**src/rtl/seg_pkg.sv**
```systemverilog
// Shared seven-segment constants: hex glyph table (lit=1, gfedcba), reader states
// and the legal range of the stability count.
package seg_pkg;

    localparam logic [6:0] GLYPH_0 = 7'h3F;
    localparam logic [6:0] GLYPH_1 = 7'h06;
    localparam logic [6:0] GLYPH_2 = 7'h5B;
    localparam logic [6:0] GLYPH_3 = 7'h4F;
    localparam logic [6:0] GLYPH_4 = 7'h66;
    localparam logic [6:0] GLYPH_5 = 7'h6D;
    localparam logic [6:0] GLYPH_6 = 7'h7D;
    localparam logic [6:0] GLYPH_7 = 7'h07;
    localparam logic [6:0] GLYPH_8 = 7'h7F;
    localparam logic [6:0] GLYPH_9 = 7'h6F;
    localparam logic [6:0] GLYPH_A = 7'h77;
    localparam logic [6:0] GLYPH_B = 7'h7C;
    localparam logic [6:0] GLYPH_C = 7'h39;
    localparam logic [6:0] GLYPH_D = 7'h5E;
    localparam logic [6:0] GLYPH_E = 7'h79;
    localparam logic [6:0] GLYPH_F = 7'h71;

    // Indexed by digit value: GLYPH_TBL[d] is the lit pattern for hex digit d.
    localparam logic [15:0][6:0] GLYPH_TBL = {
        GLYPH_F, GLYPH_E, GLYPH_D, GLYPH_C, GLYPH_B, GLYPH_A, GLYPH_9, GLYPH_8,
        GLYPH_7, GLYPH_6, GLYPH_5, GLYPH_4, GLYPH_3, GLYPH_2, GLYPH_1, GLYPH_0
    };

    localparam int STABLE_MIN = 1;
    localparam int STABLE_MAX = 15;

    typedef enum logic [1:0] {
        ST_ACQUIRE = 2'd0,
        ST_LOCKED  = 2'd1,
        ST_PENDING = 2'd2
    } state_e;

    // Nibble-to-segment encoder for display drivers, sharing the same glyph table.
    function automatic logic [6:0] seg_encode(input logic [3:0] nib);
        return GLYPH_TBL[nib];
    endfunction

endpackage

```
**src/rtl/seg_decode.sv**
```systemverilog
// Combinational reverse lookup: lit=1 segment pattern to hex digit plus legality.
module seg_decode
    import seg_pkg::*;
(
    input  logic [6:0] pat_i,
    output logic [3:0] digit_o,
    output logic       legal_o
);

    always_comb begin
        digit_o = 4'd0;
        legal_o = 1'b0;
        for (int i = 0; i < 16; i++) begin
            if (pat_i == GLYPH_TBL[i]) begin
                digit_o = 4'(i);
                legal_o = 1'b1;
            end
        end
    end

endmodule

```
**src/rtl/segment_reader.sv**
```systemverilog
// Reads a multiplexed seven-segment display line set and recovers the shown hex
// digit once the pattern has been stable for STABLE_N sample strobes.
module segment_reader
    import seg_pkg::*;
#(
    parameter int STABLE_N   = 3,
    parameter bit ACTIVE_LOW = 1'b1
) (
    input  logic       clockFPGA,
    input  logic       RES,
    input  logic       sample_en,
    input  logic [6:0] seg_in,
    output logic [3:0] value,
    output logic       valid,
    output logic       error,
    output logic       change,
    output logic [7:0] change_count
);

    localparam int STABLE_C = (STABLE_N < STABLE_MIN) ? STABLE_MIN :
                              (STABLE_N > STABLE_MAX) ? STABLE_MAX : STABLE_N;
    localparam logic [3:0] STABLE_LIM = 4'(STABLE_C);

    logic [6:0] sync1_q, sync2_q, pat;
    logic [6:0] cand_q, cand_d, comm_q, comm_d;
    logic [3:0] cnt_q, cnt_d;
    state_e     state_q, state_d;
    logic       commit_q, commit_d;
    logic [3:0] value_q, value_d;
    logic       valid_q, valid_d, error_q, error_d, change_q, change_d;
    logic [7:0] cc_q, cc_d;
    logic [3:0] dec_digit;
    logic       dec_legal;

    assign pat = ACTIVE_LOW ? ~sync2_q : sync2_q;

    seg_decode u_dec (
        .pat_i   (comm_q),
        .digit_o (dec_digit),
        .legal_o (dec_legal)
    );

    // Candidate tracking and commit decision.
    always_comb begin
        cand_d   = cand_q;
        cnt_d    = cnt_q;
        comm_d   = comm_q;
        state_d  = state_q;
        commit_d = 1'b0;
        if (sample_en) begin
            if (pat != cand_q) begin
                cand_d = pat;
                cnt_d  = 4'd1;
                if (state_q == ST_LOCKED) state_d = ST_PENDING;
            end else if (cnt_q < STABLE_LIM) begin
                cnt_d = cnt_q + 4'd1;
            end
            // A steady LOCKED pattern keeps saturating without re-committing.
            if (cnt_d == STABLE_LIM && !(state_q == ST_LOCKED && pat == cand_q)) begin
                comm_d   = cand_d;
                state_d  = ST_LOCKED;
                commit_d = 1'b1;
            end
        end
    end

    // Output update one clock after the commit, from the decoded committed pattern.
    always_comb begin
        value_d  = value_q;
        valid_d  = valid_q;
        error_d  = error_q;
        cc_d     = cc_q;
        change_d = 1'b0;
        if (commit_q) begin
            if (dec_legal) begin
                value_d = dec_digit;
                valid_d = 1'b1;
                error_d = 1'b0;
                if (dec_digit != value_q || !valid_q) begin
                    change_d = 1'b1;
                    cc_d     = cc_q + 8'd1;
                end
            end else begin
                valid_d = 1'b0;
                error_d = 1'b1;
            end
        end
    end

    always_ff @(posedge clockFPGA or posedge RES) begin
        if (RES) begin
            sync1_q  <= '0;
            sync2_q  <= '0;
            cand_q   <= '0;
            cnt_q    <= '0;
            comm_q   <= '0;
            state_q  <= ST_ACQUIRE;
            commit_q <= 1'b0;
            value_q  <= '0;
            valid_q  <= 1'b0;
            error_q  <= 1'b0;
            change_q <= 1'b0;
            cc_q     <= '0;
        end else begin
            sync1_q  <= seg_in;
            sync2_q  <= sync1_q;
            cand_q   <= cand_d;
            cnt_q    <= cnt_d;
            comm_q   <= comm_d;
            state_q  <= state_d;
            commit_q <= commit_d;
            value_q  <= value_d;
            valid_q  <= valid_d;
            error_q  <= error_d;
            change_q <= change_d;
            cc_q     <= cc_d;
        end
    end

    assign value        = value_q;
    assign valid        = valid_q;
    assign error        = error_q;
    assign change       = change_q;
    assign change_count = cc_q;

endmodule

```
**config.mk**
```make
export PLATFORM = ihp-sg13g2
export DESIGN_NAME = segment_reader
export DESIGN_NICKNAME = d
export VERILOG_FILES = /design/src/rtl/seg_pkg.sv /design/src/rtl/seg_decode.sv /design/src/rtl/segment_reader.sv
export SDC_FILE = /design/constraint.sdc
export NUM_CORES = 1
export LEC_CHECK = 0
export ABC_AREA = 1
export BUFFER_PORTS_ARGS = -buffer_cell sg13g2_buf_4
export CAP_MARGIN = 20
export CORE_MARGIN = 22
export CORE_UTILIZATION = 50
export CTS_CLUSTER_SIZE = 6
export DETAILED_ROUTE_END_ITERATION = 12
export PLACE_DENSITY_LB_ADDON = 0.1
export SYNTH_ARGS = -nofsm -noshare
export SYNTH_HDL_FRONTEND = slang
export SYNTH_SLANG_ARGS = --single-unit
```
**constraint.sdc**
```tcl
create_clock -name clockFPGA -period 1.38 [get_ports clockFPGA]
set_input_delay 0.069 -clock clockFPGA [delete_from_list [all_inputs] [get_ports clockFPGA]]
set_output_delay 0.069 -clock clockFPGA [all_outputs]
set_load 0.005 [all_outputs]
```
==> results of run 1 <==
[synthesized netlist by cell type]
cell,number
nand2_1,53
dfrbpq_1,50
inv_1,22
nor2_1,20
nand2_2,17
nand3_1,16
o21ai_1,14
nor2_2,11
a21oi_1,10
nor2b_1,7
xor2_1,7
xnor2_1,6
inv_2,3
a21o_1,2
buf_1,2
nor2b_2,2
nor3_1,2
nor3_2,2
nor4_1,2
a21oi_2,1
a221oi_1,1
a22oi_1,1
and2_1,1
and3_1,1
buf_2,1
buf_8,1
nand2b_1,1
nand4_1,1
[cells in the final DEF (no fill, tap or decap), types with 10 or more instances in the layout]
master | netlist | final
nand2_1 | 53 | 50
nand2_2 | 17 | 20
buf_4 | 0 | 34
a21oi_1 | 10 | 10
dfrbpq_1 | 50 | 43
buf_1 | 2 | 17
o21ai_1 | 14 | 14
nor2_1 | 20 | 17
nand3_1 | 16 | 16
nor2_2 | 11 | 14
inv_1 | 22 | 28
[worst register-to-register path, stage by stage, from the launching register on]
cell and delay [ns]:
dfrbpq_2 0.21, buf_1 0.08, nand2_2 0.09, nor2_2 0.09, nand2_2 0.06, nand2_1 0.06
nor2_2 0.05, nand2_2 0.04, nand2_2 0.04, nand2_1 0.04, nor2b_2 0.11, nand2_2 0.07
nand2_2 0.05, buf_8 0.09, nand2_1 0.05, nand2_1 0.03
[routing by layer]
metal / GRT usage [%] / wire (um) / up-vias
Metal1: - / - / 984
Metal2: 12.9 / 3500 / 739
Metal3: 7.61 / 2620 / 15
Metal4: 0 / 38 / 0
Metal5: 0 / 0 / -
[worst max path at each step]
stage,from,endpoint,depth (start not counted)
floorplan,comm_q[5],change_count[1],13
global placement,comm_q[5],change_count[1],13
detailed placement,comm_q[5],change_count[6],13
CTS,comm_q[5],change_count[4],13
global route,comm_q[1],change_count[6],15
finish,comm_q[1],change_count[6],15
[power groups by stage]
stage | Clock [mW] | Sequential (mW) | Combinational, mW
floorplan | 0 | 2.05 | 0.0753
global placement | 0 | 2.06 | 0.116
detailed placement | 0 | 2.06 | 0.116
CTS | 0.585 | 2.03 | 0.129
global route | 0.633 | 2.04 | 0.149
finish | 0.565 | 2.04 | 0.133
[registers in the layout, indices dropped and copies added (netlist names)]
signal,flops
valid,1
sync1_q,7
change_count,8
commit_q,1
change,1
comm_q,7
cnt_q,4
value,4
state_q,2
sync2_q,7
error,1
cand_q,7
[area by class of cell]
class / instances / area, sq um
clock buffers: 9 / 131
clock inverters: 6 / 32.7
fillers: 432 / 3230
inverters: 25 / 142
multi-input cells: 178 / 1680
flip-flops and latches: 50 / 2460
repair buffers: 54 / 689
[kinds of logic (layout without fill, tap and decap cells)]
logic type      count (synthesis)  after routing  synth area share [%]
compound gates                 29             29                  6.59
xor+xnor                       13             13                  4.40
buf+inv                        29             94                  4.40
flops                          50             50                  57.1
simple gates                  136            136                  27.6
[repair_timing]
| action | 4_1_cts | 5_1_grt |
|---|---|---|
| setup buffers | 0 | 5 |
| hold endpoints to repair | 7 | 0 |
| resized for setup | 0 | 19 |
| endpoints found under the setup margin | 0 | 12 |
| hold buffers | 7 | 0 |
==> reports/results.ini, run 1 <==
[pwr]
peakVddDrop_v=0.0116
switching_power_mw=0.406
power_frac_clock_pct=20.6
pwr-share-comb_pct=4.9
internal_power_mw=2.33
switching_share_pct=14.9
leakagePower_nw=235
powerDensity_nw_per_um2=533
pwr-share-seq_pct=74.5
finalPower_mw=2.73

[placement]
placedCellCount=295
gp_congestion=0.481
io_buffers=24
post-place-ws_ns=0.0275
dpl.hpwl_mm=4.59
dpl-instance-area_sq_um=4750

[run_status]
status=complete, no violations

[logic_synthesis]
synth_cell_types=28
synth.area.top_cells=dfrbpq_1, nand2_1, nand2_2
ys_seq_elements=50
synth_top_area_cell=dfrbpq_1
ys_warn_count=1
synth_fp_nets=267
syn_area_per_cell_sq_um=16.7
synth_top_area_share_pct=57.1
yosysSeqAreaShare_pct=57.1
syn_area_sq_um=4290
syn_inst=257

[sta]
relSlewSlack_pct=91.3
min_period_ns=1.27
post-route-period-util_pct=92.2
fin_ws_ns=0.107
drv_fanout=0
max_freq_mhz=786
tightest_slew_ns=0.219
worst_hold_slack_ns=0.0482
fin_setup_tns_ns=0
hold_viol=0
finalSetupViolCount=0
fin_worst_skew_ns=0.00576
drv_slew=0

[worst_setup_path]
reg2reg_depth=15
regToRegEndpoint=change_count[6]
worstPathArrival_ns=1.38
required_ns=1.49
ff2ff_setup_slack_ns=0.11
critPathMaxStageDelay_ns=0.21
crit_path_end_kind=flop
reg2reg_from=comm_q[1]
crit_family=simple AND/OR/NAND/NOR gates
slowest_stage=dfrbpq_2
crit_path_cell_trace=buf_1, nand2_2, nor2_2, nand2_2, nand2_1, nor2_2, nand2_2, nand2_2, nand2_1, nor2b_2, nand2_2, nand2_2, buf_8, nand2_1, nand2_1
crit_type=flop to flop
crit_path_start_kind=flop
cp_common_cell=nand2_2
crit_buf_inv=2
path_max_fanout=8

[global_routing]
grt_util_all_layers_pct=4.97
grt_overflow=0
first_global_vias=1772
grt_start_max_net_pins=9
grt_pass1_wl_mm=10.3
antenna_found_initial=0

[route]
drc_errors=0
drt_iter0_drc=95
drtAntennaViolNets=0
wl_per_cell_um=19.1
num_vias=1738
routed_wirelength_mm=6.16
firstDrtPassIters=4
vias_per_cell=5.40

[clock_tree]
clk_path_buf_depth=2
cts.sinks=50
cts_tree=done
clk_latency_ns=0.22
clkTransAtPathRegs_ns=0.05
clockRootBuffer=buf_4
htreeDepth=3
cts_buffers=9

[finish]
drive_gt1_share_pct=27.3
n_antenna_cell=0
final_net_count=328
finish.instance_area_sq_um=5130
finish.utilization_pct=61.4
area_growth_pct=19.6
instances_no_fill=322

[floorplan]
num_io_pins=25
rows=24
taps=0
die_w_um=137
die_height_um=137
core_area_sq_um=8360
die_area_sq_um=18700
start_util_pct=51.3

[min_path]
whs_path_depth=3
hold_class=input port to flop
hold-path-endpoint=cnt_q[0]
hold_path.startpoint=sample_en

[flow_run]
maxCapViolCount=0

(Power assumes the default switching activity.)
==> inputs of run 2 (changes only) <==
Settings changed: CORE_MARGIN 22 to default.
==> run 2 against run 1 <==
  * Non-clock buffer count unchanged
  * Maximum frequency decreased by 2.3%
  * Critical endpoint is now change_count[3]
  * Largest power group unchanged
  * Critical path depth decreased by 1
  * Combinational power about the same
  * Largest cell class unchanged
==> reports/results.ini, run 2 (synthesis results as in run 1) <==
[run_status]
status=complete, no violations

[sta]
hold_viol=0
worst_hold_slack_ns=0.0460
fin_worst_skew_ns=0.00306
drv_slew=0
max_freq_mhz=768
post-route-period-util_pct=94.4
drv_fanout=0
min_period_ns=1.30
relSlewSlack_pct=91.1
finalSetupViolCount=0
tightest_slew_ns=0.224

[clock_tree]
htreeDepth=3
clk_latency_ns=0.23
cts.sinks=50
clkTransAtPathRegs_ns=0.05
cts_buffers=9
clk_path_buf_depth=2
clockRootBuffer=buf_4
cts_tree=done

[global_routing]
grt_overflow=0
grt_start_max_net_pins=9
first_global_vias=1808
grt_util_all_layers_pct=5.73
grt_pass1_wl_mm=10.3
antenna_found_initial=0

[worst_setup_path]
path_max_fanout=8
critPathLaunch=comm_q[5]
crit_type=flop to flop
crit_path_end_kind=flop
required_ns=1.49
reg2reg_from=comm_q[5]
worstPathArrival_ns=1.41
crit_path_start_kind=flop

[pwr]
leakagePower_nw=231
powerDensity_nw_per_um2=532
peakVddDrop_v=0.00584

[floorplan]
rows=24
taps=0
start_util_pct=51.3
die_w_um=128
die_height_um=128
num_io_pins=25
core_area_sq_um=8360
die_area_sq_um=16300

[min_path]
hold_path.startpoint=sample_en
hold_class=input port to flop

[flow_run]
maxCapViolCount=0

[route]
vias_per_cell=5.47
route.metal4.wl_um=76
metal2_length_mm=3.49
num_vias=1760
routed_wirelength_mm=6.06
wl_metal3_mm=2.49
drc_errors=0
drtAntennaViolNets=0
wl_per_cell_um=18.8
drt_iter0_drc=64
firstDrtPassIters=4

[finish]
mostFrequentLayoutCells=nand2_1, dfrbpq_1, buf_4
instances_no_fill=322
drive_gt1_share_pct=27.0
largest_reg_flops=8
fillers=453
mostFrequentLayoutCell=nand2_1
n_antenna_cell=0
area_growth_pct=18.9
final_net_count=328

[placement]
gp_congestion=0.468
io_buffers=24
dpl.hpwl_mm=4.72
placedCellCount=295

[run 2: through the flow]
stage	area, sq um	utilization, %	TNS, ns	total power [mW]	worst slack [ns]
final	5110	61.1	0	2.72	0.0777
after CTS	5050	60.4	0	2.74	0.0157
after floorplan	4290	-	0	2.13	0.198
after global routing	5110	61.1	-0.0628	2.82	-0.0193
after global placement	4770	57.0	0	2.17	0.0695
after detailed placement	4770	57.0	0	2.18	0.0383
[run 2: worst paths after layout]
kind | slack [ns] | to | cells past startpoint
hold / removal | 0.05 | cnt_q[0] | 3
setup / recovery | 0.08 | change_count[3] | 14
setup reg to reg | 0.08 | change_count[3] | 14
min in group asynchronous | 0.22 | sync1_q[1] | 2
hold reg to reg | 0.20 | sync2_q[3] | 0
max in group asynchronous | 0.83 | cand_q[5] | 4
[run 2: cell type report]
type	count	area (sq um)	area share, %
clock buffers	9	131	2.56
flip-flops and latches	50	2460	48.2
clock inverters	6	32.7	0.640
multi-input cells	178	1670	32.6
repair buffers	54	673	13.2
inverters	25	142	2.77
[run 2: routing by layer]
layer,vias up,part of all wire [%],GRT usage (%)
Metal4,0,1.3,0
Metal3,16,41,8.36
Metal5,-,0,0
Metal1,983,-,-
Metal2,761,58,15.4
[run 2: timing repair]
action                                 4_1_cts  5_1_grt
hold buffers                                 7        0
setup endpoints to repair                    0       11
setup buffers                                0        5
gates resized for setup                      0       10
endpoints found under the hold margin        7        0
[run 2: critical path: stages, from the launching register on]
cell and delay, ns:
dfrbpq_2 0.22, nand2_2 0.07, nor2_2 0.12, nand2_2 0.11, nor2_2 0.08, nor2_2 0.06, nand2_2 0.05, nand2_2 0.04
nand2_1 0.04, nor2b_2 0.11, nand2_2 0.06, nand2_2 0.05, buf_8 0.09, nand2_1 0.05, nand2_1 0.04
[run 2: power breakdown]
group / total, mW / internal [mW] / switching, mW
combinational: 0.134 / 0.0698 / 0.0641
clock: 0.547 / 0.253 / 0.294
sequential: 2.04 / 2.01 / 0.0307
total: 2.72 / 2.33 / 0.388
==> inputs of run 3 (changes only) <==
Settings changed: ABC_AREA 1 to default, CELL_PAD_IN_SITES_DETAIL_PLACEMENT from default to 0, CELL_PAD_IN_SITES_GLOBAL_PLACEMENT from default to 1, CORE_UTILIZATION 50 to 48.
==> run 3 against run 2 <==
  * The flow now finishes with violations (negative setup slack)
  * Sequential cell count is the same
  * Sequential power about the same
  * Register-to-register slack got worse by 0.13 ns
  * Sequential share of layout area decreased by 1.2 points
  * Power rose by 4.9%
  * Die area rose by 1.8%
  * Clock skew increased by 0.0026 ns
  * Global-route usage increased by 0.40 points
  * Critical endpoint unchanged
==> reports/results.ini, run 3 <==
[run_status]
status=finished, violations left
violations=negative setup slack

[worst_setup_path]
reg2reg_depth=8
crit_path_start_kind=flop
critPathMaxStageDelay_ns=0.24
worstPathArrival_ns=1.54
required_ns=1.49
setup.worst_path.end=change_count[3]
ff2ff_setup_slack_ns=-0.05
critPathLaunch=comm_q[1]
crit_buf_inv=1
reg2reg_from=comm_q[1]
regToRegEndpoint=change_count[3]
worst-path-stages=8
crit_family=simple AND/OR/NAND/NOR gates
slowest_stage=dfrbpq_2
crit_type=flop to flop
crit_path_cell_trace=nand3b_1, nor4_2, a221oi_1, nand2b_1, a221oi_1, buf_4, a21oi_1, xor2_1
crit_path_end_kind=flop
cp_common_cell=a221oi_1
path_max_fanout=8

[global_routing]
first_global_vias=1838
grt_overflow=0
grt_start_max_net_pins=9
grt_util_all_layers_pct=6.12
antenna_found_initial=0
grt_pass1_wl_mm=11.2

[floorplan]
die_w_um=129
start_util_pct=50.0
taps=0
die_area_sq_um=16600
num_io_pins=25
core_area_sq_um=8450
die_height_um=129
rows=24

[logic_synthesis]
synth_top_cells_by_count=dfrbpq_1, a21oi_1, nor2_1
dominantRegCellSynth=dfrbpq_1
syn_area_per_cell_sq_um=19.4
synth_cell_types=31
synth_top_area_cell=dfrbpq_1
syn_area_sq_um=4220
ys_warn_count=1
syn_inst=218
yosysSeqAreaShare_pct=58.0
yosysMostFrequentCell=dfrbpq_1
synth_top_area_share_pct=58.0
synth_fp_nets=228
ys_seq_elements=50
synth.area.top_cells=dfrbpq_1, a21oi_1, xor2_1

[sta]
min_period_ns=1.43
fin_ws_ns=-0.0474
relSlewSlack_pct=90.5
hold_viol=0
post-route-period-util_pct=103
drv_fanout=0
fin_worst_skew_ns=0.00561
finalSetupViolCount=8
rsz0062_at_grt=yes
drv_slew=0
fin_setup_tns_ns=-0.270
tightest_slew_ns=0.237
worst_hold_slack_ns=0.169
max_freq_mhz=701

[placement]
post-place-ws_ns=-0.104
gp_congestion=0.490
io_buffers=24
dpl.hpwl_mm=5.18

[finish]
fillers=437
mostFrequentLayoutCell=buf_1
area_growth_pct=24.0
mostFrequentLayoutCells=buf_1, dfrbpq_1, buf_4
final_net_count=317
n_antenna_cell=0
largest_reg_flops=8
drive_gt1_share_pct=20.6

[route]
drt_iter0_drc=146
drtAntennaViolNets=0
num_vias=1892
drc_errors=0
firstDrtPassIters=4
wl_per_cell_um=22.7
vias_per_cell=6.08
routed_wirelength_mm=7.06

[pwr]
powerDensity_nw_per_um2=545
peakVddDrop_v=0.00357
leakagePower_nw=234

[clock_tree]
cts_buffers=9
cts.sinks=50
clkTransAtPathRegs_ns=0.05
clk_path_buf_depth=2
htreeDepth=3
clk_latency_ns=0.23
clockRootBuffer=buf_4
cts_tree=done

[min_path]
hold_class=input port to flop

[flow_run]
maxCapViolCount=0

==> run 3: worst min path at each step <==
stage	startpoint	end	slack [ns]	cells past startpoint
final	sample_en	cand_q[4]	0.17	3
after global routing	sample_en	cand_q[4]	0.17	3
after CTS	sample_en	cand_q[4]	0.16	3
after detailed placement	seg_in[0]	sync1_q[0]	0.16	1
after global placement	seg_in[5]	sync1_q[5]	0.16	1
after floorplan	seg_in[0]	sync1_q[0]	0.10	0
==> run 3: worst register-to-register path, stage delays in order, from the launching register on <==
cell      delay, ns
dfrbpq_2       0.24
nand3b_1       0.15
nor4_2         0.18
a221oi_1       0.11
nand2b_1       0.11
a221oi_1       0.15
buf_4          0.16
a21oi_1        0.09
xor2_1         0.11
==> run 3: cell families after synthesis <==
family | after synthesis | share of synthesized area, %
AO/OA/AOI/OAI | 48 | 11.6
XOR/XNOR | 16 | 5.50
flip-flops | 50 | 58.0
multiplexers | 2 | 0.859
buffers and inverters | 21 | 5.89
AND/OR/NAND/NOR | 81 | 18.1
==> run 3: area by class of cell <==
type | instances | area (sq um) | area share (%)
Inverter | 7 | 38.1 | 0.728
Clock inverter | 6 | 32.7 | 0.624
Sequential cell | 50 | 2460 | 47.0
Clock buffer | 9 | 131 | 2.50
Timing Repair Buffer | 92 | 1010 | 19.2
Multi-Input combinational cell | 147 | 1560 | 29.9
==> run 3: metrics by stage <==
stage | utilization, % | std cells | power, mW | instance area, sq um
floorplan | - | 218 | 2.21 | 4220
global placement | 56.5 | 277 | 2.25 | 4780
detailed placement | 56.5 | 277 | 2.26 | 4780
CTS | 60.7 | 303 | 2.85 | 5130
global route | 62.0 | 311 | 2.94 | 5230
finish | 62.0 | 311 | 2.85 | 5230
==> run 3: routing by layer <==
| layer | wire (um) | up-vias | GRT usage [%] |
|---|---|---|---|
| Metal5 | 5 | - | 0 |
| Metal4 | 225 | 2 | 0 |
| Metal3 | 2810 | 55 | 8.95 |
| Metal2 | 4020 | 849 | 16.4 |
| Metal1 | - | 986 | - |
==> run 3: power breakdown <==
| part | internal, mW | switching [mW] |
|---|---|---|
| Clock | 0.253 | 0.312 |
| Combinational | 0.124 | 0.103 |
| Sequential | 2.02 | 0.0451 |
| Total | 2.39 | 0.460 |
==> run 3: repair_timing <==
| action | CTS | global route |
|---|---|---|
| hold endpoints to repair | 7 | 0 |
| setup buffers | 5 | 8 |
| endpoints found under the setup margin | 12 | 19 |
| hold buffers | 7 | 0 |
| gates resized for setup | 12 | 9 |
| pin swaps | 5 | 7 |
